--- src/rtl/agc_update_sequencer.sv ---
// AGC threshold update sequencer: snapshots a Vpp/TLV measurement, drives the shared
// pipelined divider, then saturates and publishes the next threshold level.
module agc_update_sequencer #(
  parameter int OFFSET   = 1397,
  parameter int GAIN     = 1550,
  parameter int DIV_LAT  = 8,
  parameter int VPP_MIN  = 16,
  parameter int TLV_INIT = 2048
) (
  input  logic        clk_50M,
  input  logic        rst,
  input  logic        found,
  input  logic [11:0] vpp,
  input  logic [11:0] tlv,
  output logic [21:0] div_numer,
  output logic [11:0] div_denom,
  output logic        div_clken,
  input  logic [21:0] div_quotient,
  output logic [11:0] tlvnxt,
  output logic        tlv_valid,
  output logic        busy,
  output logic        err_vpp,
  output logic        overrun
);

  // state   | meaning
  // IDLE    | waiting for a found rising edge
  // RUN     | divider enabled, counting DIV_LAT+1 cycles
  // CAPTURE | quotient settled; register saturated level
  // DONE    | start queued request if one is pending
  localparam logic [1:0] ST_IDLE    = 2'd0;
  localparam logic [1:0] ST_RUN     = 2'd1;
  localparam logic [1:0] ST_CAPTURE = 2'd2;
  localparam logic [1:0] ST_DONE    = 2'd3;

  localparam logic [4:0]  CNT_LAST = 5'(DIV_LAT);
  localparam logic [11:0] VPP_LIM  = 12'(VPP_MIN);
  localparam logic [11:0] OFS12    = 12'(OFFSET);
  localparam logic [22:0] OFS23    = 23'(OFFSET);

  logic [1:0]  state_q, state_d;
  logic [4:0]  cnt_q, cnt_d;
  logic        found_dly_q, found_dly_d;
  logic [21:0] op_numer_q, op_numer_d;
  logic [11:0] op_denom_q, op_denom_d;
  logic        pending_q, pending_d;
  logic [11:0] pend_vpp_q, pend_vpp_d;
  logic [11:0] pend_tlv_q, pend_tlv_d;
  logic [11:0] tlvnxt_q, tlvnxt_d;
  logic        tlv_valid_q, tlv_valid_d;
  logic        err_vpp_q, err_vpp_d;
  logic        overrun_q, overrun_d;

  logic        edge_e;
  logic        ld_req;
  logic [11:0] ld_vpp, ld_tlv;
  logic [22:0] sum;
  logic [11:0] sat_level;

  function automatic logic [21:0] scale(input logic [11:0] t);
    logic [11:0] diff;
    diff = (t > OFS12) ? t - OFS12 : 12'd0;
    return 22'(GAIN) * {10'd0, diff};
  endfunction

  assign edge_e    = found & ~found_dly_q;
  assign sum       = {1'b0, div_quotient} + OFS23;
  assign sat_level = (sum > 23'd4095) ? 12'hFFF : sum[11:0];

  always_comb begin
    state_d     = state_q;
    cnt_d       = cnt_q;
    found_dly_d = found;
    op_numer_d  = op_numer_q;
    op_denom_d  = op_denom_q;
    pending_d   = pending_q;
    pend_vpp_d  = pend_vpp_q;
    pend_tlv_d  = pend_tlv_q;
    tlvnxt_d    = tlvnxt_q;
    tlv_valid_d = 1'b0;
    err_vpp_d   = 1'b0;
    overrun_d   = 1'b0;
    ld_req      = 1'b0;
    ld_vpp      = vpp;
    ld_tlv      = tlv;

    case (state_q)
      ST_IDLE: begin
        if (edge_e) ld_req = 1'b1;
      end
      ST_RUN: begin
        cnt_d = cnt_q + 5'd1;
        if (cnt_q == CNT_LAST) state_d = ST_CAPTURE;
      end
      ST_CAPTURE: begin
        tlvnxt_d    = sat_level;
        tlv_valid_d = 1'b1;
        state_d     = ST_DONE;
      end
      default: begin
        if (pending_q) begin
          ld_req    = 1'b1;
          ld_vpp    = pend_vpp_q;
          ld_tlv    = pend_tlv_q;
          pending_d = 1'b0;
        end else if (edge_e) begin
          ld_req = 1'b1;
        end else begin
          state_d = ST_IDLE;
        end
      end
    endcase

    // A trigger in DONE with nothing queued is consumed directly above, not queued.
    if (edge_e && state_q != ST_IDLE && !(state_q == ST_DONE && !pending_q)) begin
      pend_vpp_d = vpp;
      pend_tlv_d = tlv;
      pending_d  = 1'b1;
      overrun_d  = pending_q && (state_q != ST_DONE);
    end

    if (ld_req) begin
      if (ld_vpp < VPP_LIM) begin
        err_vpp_d = 1'b1;
        state_d   = ST_IDLE;
      end else begin
        op_numer_d = scale(ld_tlv);
        op_denom_d = ld_vpp;
        cnt_d      = 5'd0;
        state_d    = ST_RUN;
      end
    end
  end

  always_ff @(posedge clk_50M or posedge rst) begin
    if (rst) begin
      state_q     <= ST_IDLE;
      cnt_q       <= 5'd0;
      found_dly_q <= 1'b0;
      op_numer_q  <= 22'd0;
      op_denom_q  <= 12'd0;
      pending_q   <= 1'b0;
      pend_vpp_q  <= 12'd0;
      pend_tlv_q  <= 12'd0;
      tlvnxt_q    <= 12'(TLV_INIT);
      tlv_valid_q <= 1'b0;
      err_vpp_q   <= 1'b0;
      overrun_q   <= 1'b0;
    end else begin
      state_q     <= state_d;
      cnt_q       <= cnt_d;
      found_dly_q <= found_dly_d;
      op_numer_q  <= op_numer_d;
      op_denom_q  <= op_denom_d;
      pending_q   <= pending_d;
      pend_vpp_q  <= pend_vpp_d;
      pend_tlv_q  <= pend_tlv_d;
      tlvnxt_q    <= tlvnxt_d;
      tlv_valid_q <= tlv_valid_d;
      err_vpp_q   <= err_vpp_d;
      overrun_q   <= overrun_d;
    end
  end

  assign div_numer = op_numer_q;
  assign div_denom = op_denom_q;
  assign div_clken = (state_q == ST_RUN);
  assign busy      = (state_q != ST_IDLE);
  assign tlvnxt    = tlvnxt_q;
  assign tlv_valid = tlv_valid_q;
  assign err_vpp   = err_vpp_q;
  assign overrun   = overrun_q;

endmodule

--- config.mk ---
export PLATFORM = ihp-sg13g2
export DESIGN_NAME = agc_update_sequencer
export DESIGN_NICKNAME = d
export VERILOG_FILES = /design/src/rtl/agc_update_sequencer.sv
export SDC_FILE = /design/constraint.sdc
export NUM_CORES = 1
export LEC_CHECK = 0
export BUFFER_PORTS_ARGS = -buffer_cell sg13g2_buf_4
export CORE_MARGIN = 17
export CORE_UTILIZATION = 45
export DETAILED_ROUTE_END_ITERATION = 16
export GPL_TIMING_DRIVEN = 1
export HOLD_SLACK_MARGIN = 0.12
export SYNTH_ARGS = -nofsm -noshare
export SYNTH_HDL_FRONTEND = slang
export SYNTH_SLANG_ARGS = --single-unit
export TNS_END_PERCENT = 30
--- constraint.sdc ---
create_clock -name clk_50M -period 3.9 [get_ports clk_50M]
set_clock_uncertainty 0.05 [all_clocks]
set_input_delay 0.39 -clock clk_50M [delete_from_list [all_inputs] [get_ports clk_50M]]
set_output_delay 0.39 -clock clk_50M [all_outputs]
set_load 0.01 [all_outputs]
==> impl_metrics.ini, run 1 <==
[power]
swShare = 0.358
ir_worst_vdd_mv = 5.70
seq_power_share = 0.336
p_per_area_mw_per_mm2 = 359
p_leak_nw = 885
power_mw = 5.16
clkPwrFrac = 0.175
p_sw_mw = 1.85
p_comb_frac = 0.490
p_int_mw = 3.31

[timing]
fin_crit_sh = 0.905
hold_viol = 0
rsz0062_at_grt = no
setup_viol = 0
drv_fanout = 1
setup-tns-final_ns = 0
max_freq_mhz = 283
slew_headroom = 0.831
hold_ws_ns = 0.195
tightest_slew_ns = 0.424
min_period_ns = 3.53
slew_viol_final = 0

[synth]
ys_seq_area_frac = 0.315
synth_fp_nets = 935
synth_top_area_frac = 0.315
synth-main-ff-cell = dfrbpq_1
synth_largest_area_cell = dfrbpq_1
synthCells = 886
yosysWarnings = 1
synth-seq-cells = 81
avgSynthCellArea_sq_um = 14.2
yosysUniqueCellTypes = 41
syn_area_sq_mm = 0.0126
yosys-top-cells-area = dfrbpq_1 (32%), xnor2_1 (7.6%), mux2_1 (6.2%)

[clock_tree]
cts_max_level = 4
numCtsBuffers = 17
clock_latency_ns = 0.30
path_clk_slew_ns = 0.03
clockRootBuffer = buf_8
post-cts-setup-buffers = 0
cts_tree = done
cts-resized-gates = 0
postCtsHoldBufs = 1
clock-sinks = 81
cts_buffer_depth = 2

[setup_path]
critPathMaxStageDelay_ns = 0.26
path_buf_inv = 3
startpoint_type = flip-flop
arrival_ns = 3.65
rr_worst_depth = 18
crit_family = compound AO/OA/AOI/OAI gates
path_class = flip-flop to flip-flop
worstSetupPathDepth = 18
worstPathMaxFanout = 8
cp_cell_sequence = and3_1 > buf_1 > mux2_1 > buf_1 > buf_1 > nand3_1 > a221oi_1 > xnor2_1 > xnor2_1 > nand2_1 > and3_1 > o21ai_1 > a21oi_2 > a221oi_1 > a221oi_1 > o21ai_1 > xor2_1 > o21ai_1
required_ns = 4.03
cp_slowest_cell = a221oi_1
worst_setup_path_end_kind = flip-flop

[detailed_routing]
wl_per_cell_um = 26.6
drt_iter0_drc = 416
dr.pass1.iters = 4
vias_per_cell = 6.39
drt-total-wl_um = 26900
drtAntennaViolNets = 0
drcViolationCount = 0
vias = 6464

[grt]
grt_pass1_vias = 6786
grtUsageTotal = 0.0917
use_metal3 = 0.154
antenna_found_initial = 0
grt_pass1_wl_um = 43100
gr-usage-metal4 = 0.00111
grt_max_degree = 17
use_metal2 = 0.219
overflow = 0
busiest_layer = Metal2

[finish]
n_antenna_cell = 0
fin_nets = 1048
multiInputGateArea_sq_mm = 0.00742
layout_commonest_cell = buf_4
drive_gt1_frac = 0.130
area_growth_pct = 14.3
num-fill-cells = 1547
final-seq-area_sq_mm = 0.00397
fin_util = 0.531
layout_common_cells = buf_4 (98), nand2_1 (86), dfrbpq_1 (81), buf_1 (69)

[floorplan]
core_area_sq_mm = 0.0271
die_area_sq_mm = 0.0405
pin_count = 100
die_x_um = 201
rows = 43
tapCellCount = 0
chipHeight_um = 201
initial_core_util = 0.465

[place]
portBuffers = 98
hpwl_um = 22100
gp_congestion = 0.609

[status]
status = complete, but fails checks
violations = max-fanout violations

[min_path]
hold_path.class = input pin to flip-flop
hold-path-cell-count = 2

[run]
drv_cap = 0
## metal layers
metal	wire length, um	vias up
Metal4	666	0
Metal2	13500	2971
Metal5	0	-
Metal1	-	3361
Metal3	12700	132
## synthesized netlist by cell type (all sizes together) (9+ instances only)
| library cell | count |
|---|---|
| and2 | 37 |
| xor2 | 23 |
| a22oi | 25 |
| mux2 | 45 |
| and4 | 11 |
| o21ai | 67 |
| nand3 | 34 |
| inv | 37 |
| or2 | 9 |
| a21o | 27 |
| nor3 | 24 |
| or3 | 9 |
| buf | 74 |
| nor2 | 68 |
| a221oi | 24 |
| dfrbpq | 81 |
| nor4 | 12 |
| nand2 | 89 |
| xnor2 | 66 |
| nor2b | 14 |
| nand4 | 13 |
| nand2b | 19 |
| a21oi | 61 |
## final timing paths
kind,start,end,slack [ns]
worst max register to register,pending_q,div_numer[18],0.37
min in group asynchronous,rst,tlvnxt[8],0.35
worst max-delay path,pending_q,div_numer[18],0.37
max in group asynchronous,rst,pend_vpp_q[2],2.61
worst min register to register,div_denom[3],div_denom[3],0.23
worst min-delay path,div_quotient[0],tlvnxt[0],0.19
## sequential cells by signal, indices dropped and copies added, names as in the netlist
name,count
pend_tlv_q,12
found_dly_q,1
err_vpp,1
pend_vpp_q,12
div_numer,21
tlv_valid,1
cnt_q,5
overrun,1
state_q,2
pending_q,1
div_denom,12
tlvnxt,12
## power by group through the flow
stage	clock network [mW]	registers, mW	logic [mW]
final	0.902	1.73	2.52
after global routing	0.951	1.77	2.80
after CTS	0.919	1.74	2.52
after detailed placement	0	1.74	2.51
after global placement	0	1.74	2.49
after floorplan	0	1.70	1.97
## kinds of logic after synthesis
group | Yosys count | synth area share
buffers and inverters | 111 | 0.0939
other | 1 | 0.000577
multiplexers | 45 | 0.0652
AND/OR/NAND/NOR | 355 | 0.252
flip-flops | 81 | 0.315
AO/OA/AOI/OAI | 204 | 0.170
XOR/XNOR | 89 | 0.103
## area by class of cell
cell class	instances	area share
multi-input combinational	693	0.516
clock buffer	17	0.0521
tie	1	0.000505
timing repair buffer	168	0.135
inverter	37	0.0143
sequential	81	0.276
clock inverter	15	0.00568
## through the flow
stage | setup WS, ns | instance area, sq um | std cells
6_report | 0.371 | 14400 | 1012
5_1_grt | 0.0908 | 14400 | 1012
4_1_cts | 0.415 | 14400 | 1012
3_5_place_dp | 0.247 | 13500 | 979
3_3_place_gp | 0.289 | 13500 | 979
2_1_floorplan | 0.931 | 12600 | 886
(Power assumes the default switching activity.)
==> inputs of run 2 (changes only) <==
- CORE_ASPECT_RATIO: not set -> 0.9
==> run 2 against run 1 <==
  * The run still ends with max-fanout violations unresolved
  * Hold slack gained 0.0081 ns
  * Utilization shrank 0.23 points
  * Routed wire length shrank 1.6%
  * Sequential share of layout area is essentially flat
  * Power shrank 0.38%
  * Combinational power is essentially flat
  * Clock power grew 0.9%
  * Flip-flop and latch count is the same
  * Critical path depth is the same
  * Sequential power is essentially flat
  * First-iteration DRC count is the same
==> impl_metrics.ini, run 2 (same netlist as run 1, synthesis figures left out) <==
[floorplan]
initial_core_util = 0.462
tapCellCount = 0
chipHeight_um = 193
die_x_um = 210
die_area_sq_mm = 0.0405
pin_count = 100
rows = 41
core_area_sq_mm = 0.0272

[place]
placed_cell_area_sq_mm = 0.0135
hpwl_um = 21400
gp_congestion = 0.555
portBuffers = 98

[setup_path]
required_ns = 4.04
cp_slowest_cell = nor2_1
path_class = flip-flop to flip-flop
r2r_start = state_q[0]
cp_cell_sequence = buf_1 > and3_1 > buf_1 > buf_2 > mux2_1 > a21o_1 > a21oi_1 > buf_1 > nor2_1 > nand4_1 > xor2_1 > xnor2_1 > nor2_1 > nor3_1 > a221oi_1 > o21ai_1 > xor2_1 > o21ai_1
worstPathMaxFanout = 8
worst_setup_path_end_kind = flip-flop
crit_top_cell = buf_1
rr_worst_depth = 18
startpoint_type = flip-flop
cp-startpoint = state_q[0]
crit_end = div_numer[18]
critPathMaxStageDelay_ns = 0.34
r2r_slack_ns = 0.32
arrival_ns = 3.72
reg2reg_to = div_numer[18]

[timing]
drv_fanout = 1
hold_viol = 0
fin_crit_sh = 0.918
slew_viol_final = 0
max_freq_mhz = 279
setup_viol = 0
setup-tns-final_ns = 0
slew_headroom = 0.810
min_period_ns = 3.58
tightest_slew_ns = 0.476
hold_ws_ns = 0.203
rsz0062_at_grt = no

[grt]
grtUsageTotal = 0.0899
gr-usage-metal4 = 0.000561
grt_pass1_vias = 6605
overflow = 0
grt_pass1_wl_um = 42500
grt_max_degree = 17
antenna_found_initial = 0
busiest_layer = Metal2
use_metal3 = 0.154
use_metal2 = 0.212

[power]
p_per_area_mw_per_mm2 = 357
ir_worst_vdd_mv = 7.09
p_sw_mw = 1.82
swShare = 0.354
clkPwrFrac = 0.177
p_comb_frac = 0.487
p_leak_nw = 885
seq_power_share = 0.336
p_int_mw = 3.32

[clock_tree]
clock-sinks = 81
cts_buffer_depth = 2
clockRootBuffer = buf_8
cts_max_level = 4
path_clk_slew_ns = 0.03
cts_tree = done
clock_latency_ns = 0.31
numCtsBuffers = 17

[finish]
drive_gt1_frac = 0.133
fin_util = 0.529
multiInputGateArea_sq_mm = 0.00743
post-route-cell-area_sq_mm = 0.0144
num-fill-cells = 1622
area_growth_pct = 14.4
n_antenna_cell = 0
layout_commonest_cell = buf_4
final-seq-area_sq_mm = 0.00397
largest_reg_flops = 21
layout_common_cells = buf_4 (98), nand2_1 (86), dfrbpq_1 (81), buf_1 (68)
fin_nets = 1049

[detailed_routing]
drt_iter0_drc = 416
drtAntennaViolNets = 0
dr.pass1.iters = 5
drcViolationCount = 0
vias = 6533
vias_per_cell = 6.45
wl_per_cell_um = 26.1
drt-total-wl_um = 26500

[status]
violations = max-fanout violations
status = complete, but fails checks

[min_path]
hold_path.class = input pin to flip-flop

[run]
drv_cap = 0
## run 2: cell count changes in the layout (fill, tap and decap cells not counted)
| cell | delta |
|---|---|
| buf_1 | -1 |
| nor3_1 | -1 |
| buf_2 | +2 |
| nor3_2 | +1 |
## run 2: power by group through the flow
stage | registers (mW) | clock network (mW) | logic, mW
detailed placement | 1.74 | 0 | 2.48
global placement | 1.73 | 0 | 2.47
global route | 1.76 | 0.967 | 2.78
floorplan | 1.70 | 0 | 1.97
finish | 1.72 | 0.910 | 2.50
CTS | 1.73 | 0.927 | 2.50
## run 2: worst min-delay path by stage
stage / start / to / slack (ns) / cells past startpoint
after detailed placement: div_numer[11] / div_numer[11] / 0.23 / 2
after global routing: vpp[9] / pend_vpp_q[9] / 0.17 / 2
final: div_quotient[0] / tlvnxt[0] / 0.20 / 2
after global placement: div_numer[12] / div_numer[12] / 0.22 / 2
after CTS: div_quotient[0] / tlvnxt[0] / 0.19 / 2
after floorplan: pend_tlv_q[10] / pend_tlv_q[10] / 0.23 / 2
## run 2: per-layer routing
layer	up-vias	wire length, um
Metal1	3374	-
Metal4	3	816
Metal2	2999	12700
Metal3	157	13000
Metal5	-	7
## run 2: what timing repair did
| item | 4_1_cts | 5_1_grt |
|---|---|---|
| setup endpoints to repair | 0 | 3 |
| hold buffers | 1 | 0 |
| setup buffers | 0 | 1 |
| gates resized for setup | 0 | 1 |
| endpoints found under the hold margin | 1 | 0 |
## run 2: area by class of cell
class | instances | share of cell area
inverter | 37 | 0.0142
timing repair buffer | 169 | 0.136
clock buffer | 17 | 0.0521
tie | 1 | 0.000504
sequential | 81 | 0.276
multi-input combinational | 693 | 0.516
clock inverter | 15 | 0.00567
## run 2: per-stage QoR
step                      total power, mW  cells  setup slack, ns
after global placement               4.20    979            0.285
after global routing                 5.50   1013           0.0512
after floorplan                      3.67    886            0.931
after detailed placement             4.22    979            0.282
final                                5.14   1013            0.319
after CTS                            5.15   1012            0.301
## run 2: worst max-delay path: cells and delay by family (launching register included)
kind | cells | cell delay [ns]
simple gates | 5 | 1.15
compound gates | 5 | 0.79
flops | 1 | 0.22
xor+xnor | 3 | 0.49
buf+inv | 4 | 0.59
mux | 1 | 0.19
==> inputs of run 3 (changes only) <==
- clock period: 3.9 -> 3.6 ns (I/O delays scaled with it)
==> run 3 against run 2 <==
  * The run still ends with max-fanout violations unresolved
  * Worst setup slack worse by 0.076 ns
  * Register-to-register slack worse by 0.08 ns
  * Flip-flop and latch count did not move
  * Cell count grew 2.2%
  * Non-clock buffer count up 22
  * Hold slack got worse by 0.021 ns
  * Count of clock-buffer cells in the layout is the same
  * Sequential power is 8% higher
  * Critical endpoint is now div_numer[21]
  * Largest cell class unchanged
  * Highest routed layer unchanged
==> impl_metrics.ini, run 3 (same netlist as run 1, synthesis figures left out) <==
[min_path]
hold-path-cell-count = 2
hold_path.class = input pin to flip-flop
hold_start = div_quotient[0]
holdPathEnd = tlvnxt[0]

[finish]
num-fill-cells = 1607
fin_nets = 1071
layout_common_cells = buf_4 (99), nand2_1 (86), buf_1 (86), dfrbpq_1 (81)
fin_cells = 1035
n_antenna_cell = 0
area_growth_pct = 15.8
drive_gt1_frac = 0.134
layout_commonest_cell = buf_4
largest_reg_flops = 21

[setup_path]
crit_family = compound AO/OA/AOI/OAI gates
rr_worst_depth = 19
path_class = flip-flop to flip-flop
cp_cell_sequence = buf_1 > nand3_1 > buf_1 > buf_1 > a221oi_1 > a21oi_1 > xnor2_1 > nor2_1 > or3_1 > a221oi_1 > o21ai_1 > o21ai_1 > a21oi_2 > a221oi_1 > a221oi_1 > buf_1 > a21oi_2 > nand4_1 > a22oi_1
critPathMaxStageDelay_ns = 0.28
reg2reg_to = div_numer[21]
cp_slowest_cell = a221oi_1
r2r_slack_ns = 0.24
worstPathMaxFanout = 8
arrival_ns = 3.49
path_buf_inv = 4
startpoint_type = flip-flop
required_ns = 3.73
r2r_start = pending_q
worst_setup_path_end_kind = flip-flop

[timing]
slew_headroom = 0.850
max_freq_mhz = 298
min_period_ns = 3.36
hold_viol = 0
fin_crit_sh = 0.933
fin_ws_ns = 0.243
tightest_slew_ns = 0.375
drv_fanout = 1
slew_viol_final = 0
setup_viol = 0

[clock_tree]
cts_buffer_depth = 2
clock_latency_ns = 0.30
clockRootBuffer = buf_8
path_clk_slew_ns = 0.03
cts_max_level = 4
clock-sinks = 81
numCtsBuffers = 17
cts_tree = done

[floorplan]
tapCellCount = 0
die_area_sq_mm = 0.0405
die_x_um = 210
initial_core_util = 0.462
core_area_sq_mm = 0.0272
rows = 41
chipHeight_um = 193
pin_count = 100

[power]
ir_worst_vdd_mv = 6.75
p_per_area_mw_per_mm2 = 386
p_leak_nw = 875
power_mw = 5.62

[status]
status = complete, but fails checks
violations = max-fanout violations

[detailed_routing]
drt_iter0_drc = 278
drt-total-wl_um = 26500
vias = 6555
dr.pass1.iters = 5
drcViolationCount = 0
wl_per_cell_um = 25.6
drtAntennaViolNets = 0
vias_per_cell = 6.33

[place]
portBuffers = 98
post-place-cells = 996
hpwl_um = 21900
gp_congestion = 0.558
pre_cts_ws_ns = 0.191

[grt]
overflow = 0
antenna_found_initial = 0
grt_pass1_vias = 6880
grtUsageTotal = 0.0899
grt_max_degree = 17
grt_pass1_wl_um = 42400

[run]
drv_cap = 0
run 3: cell count changes in the layout (fill, tap and decap cells not counted):
cell	before	now
buf_4	98	99
buf_1	68	86
buf_2	2	5
run 3: where the power goes:
| group | total [mW] | switching [mW] | internal, mW |
|---|---|---|---|
| Clock | 0.983 | 0.305 | 0.678 |
| Sequential | 1.86 | 0.164 | 1.70 |
| Combinational | 2.77 | 1.53 | 1.24 |
run 3: area by class of cell:
type	instances	area, sq um	share of cell area
Tie cell	1	7.26	0.000498
Sequential cell	81	3970	0.272
Inverter	37	205	0.0141
Timing Repair Buffer	191	2120	0.146
Clock inverter	15	81.6	0.00561
Clock buffer	17	749	0.0515
Multi-Input combinational cell	693	7430	0.510
run 3: through the flow:
stage	setup TNS (ns)	instance area (sq um)	hold WS [ns]	utilization
after floorplan	0	12600	0.231	-
after global placement	0	13700	0.225	0.502
after detailed placement	0	13700	0.228	0.502
after CTS	0	14500	0.164	0.533
after global routing	-0.0134	14600	0.144	0.535
final	0	14600	0.182	0.535
run 3: how the worst max path moves through the flow:
| stage | from | end | slack, ns | cells past startpoint |
|---|---|---|---|---|
| 6_report | pending_q | div_numer[21] | 0.24 | 19 |
| 5_1_grt | pending_q | div_numer[21] | -0.01 | 19 |
| 3_5_place_dp | tlv[1] | div_numer[18] | 0.19 | 17 |
| 3_3_place_gp | pending_q | div_numer[18] | 0.27 | 16 |
| 2_1_floorplan | tlv[1] | div_numer[18] | 0.66 | 17 |
| 4_1_cts | pending_q | div_numer[18] | 0.20 | 16 |
run 3: what timing repair did:
item                       CTS  global route
setup buffers                0             6
hold buffers                 1             0
hold endpoints to repair     1             0
setup endpoints to repair    0             5
gates resized for setup      0             1
run 3: per-layer routing:
layer	global-route usage	vias up	wire [um]
Metal5	0	-	47
Metal4	0	6	632
Metal3	0.158	101	13100
Metal2	0.207	3033	12700
Metal1	-	3415	-
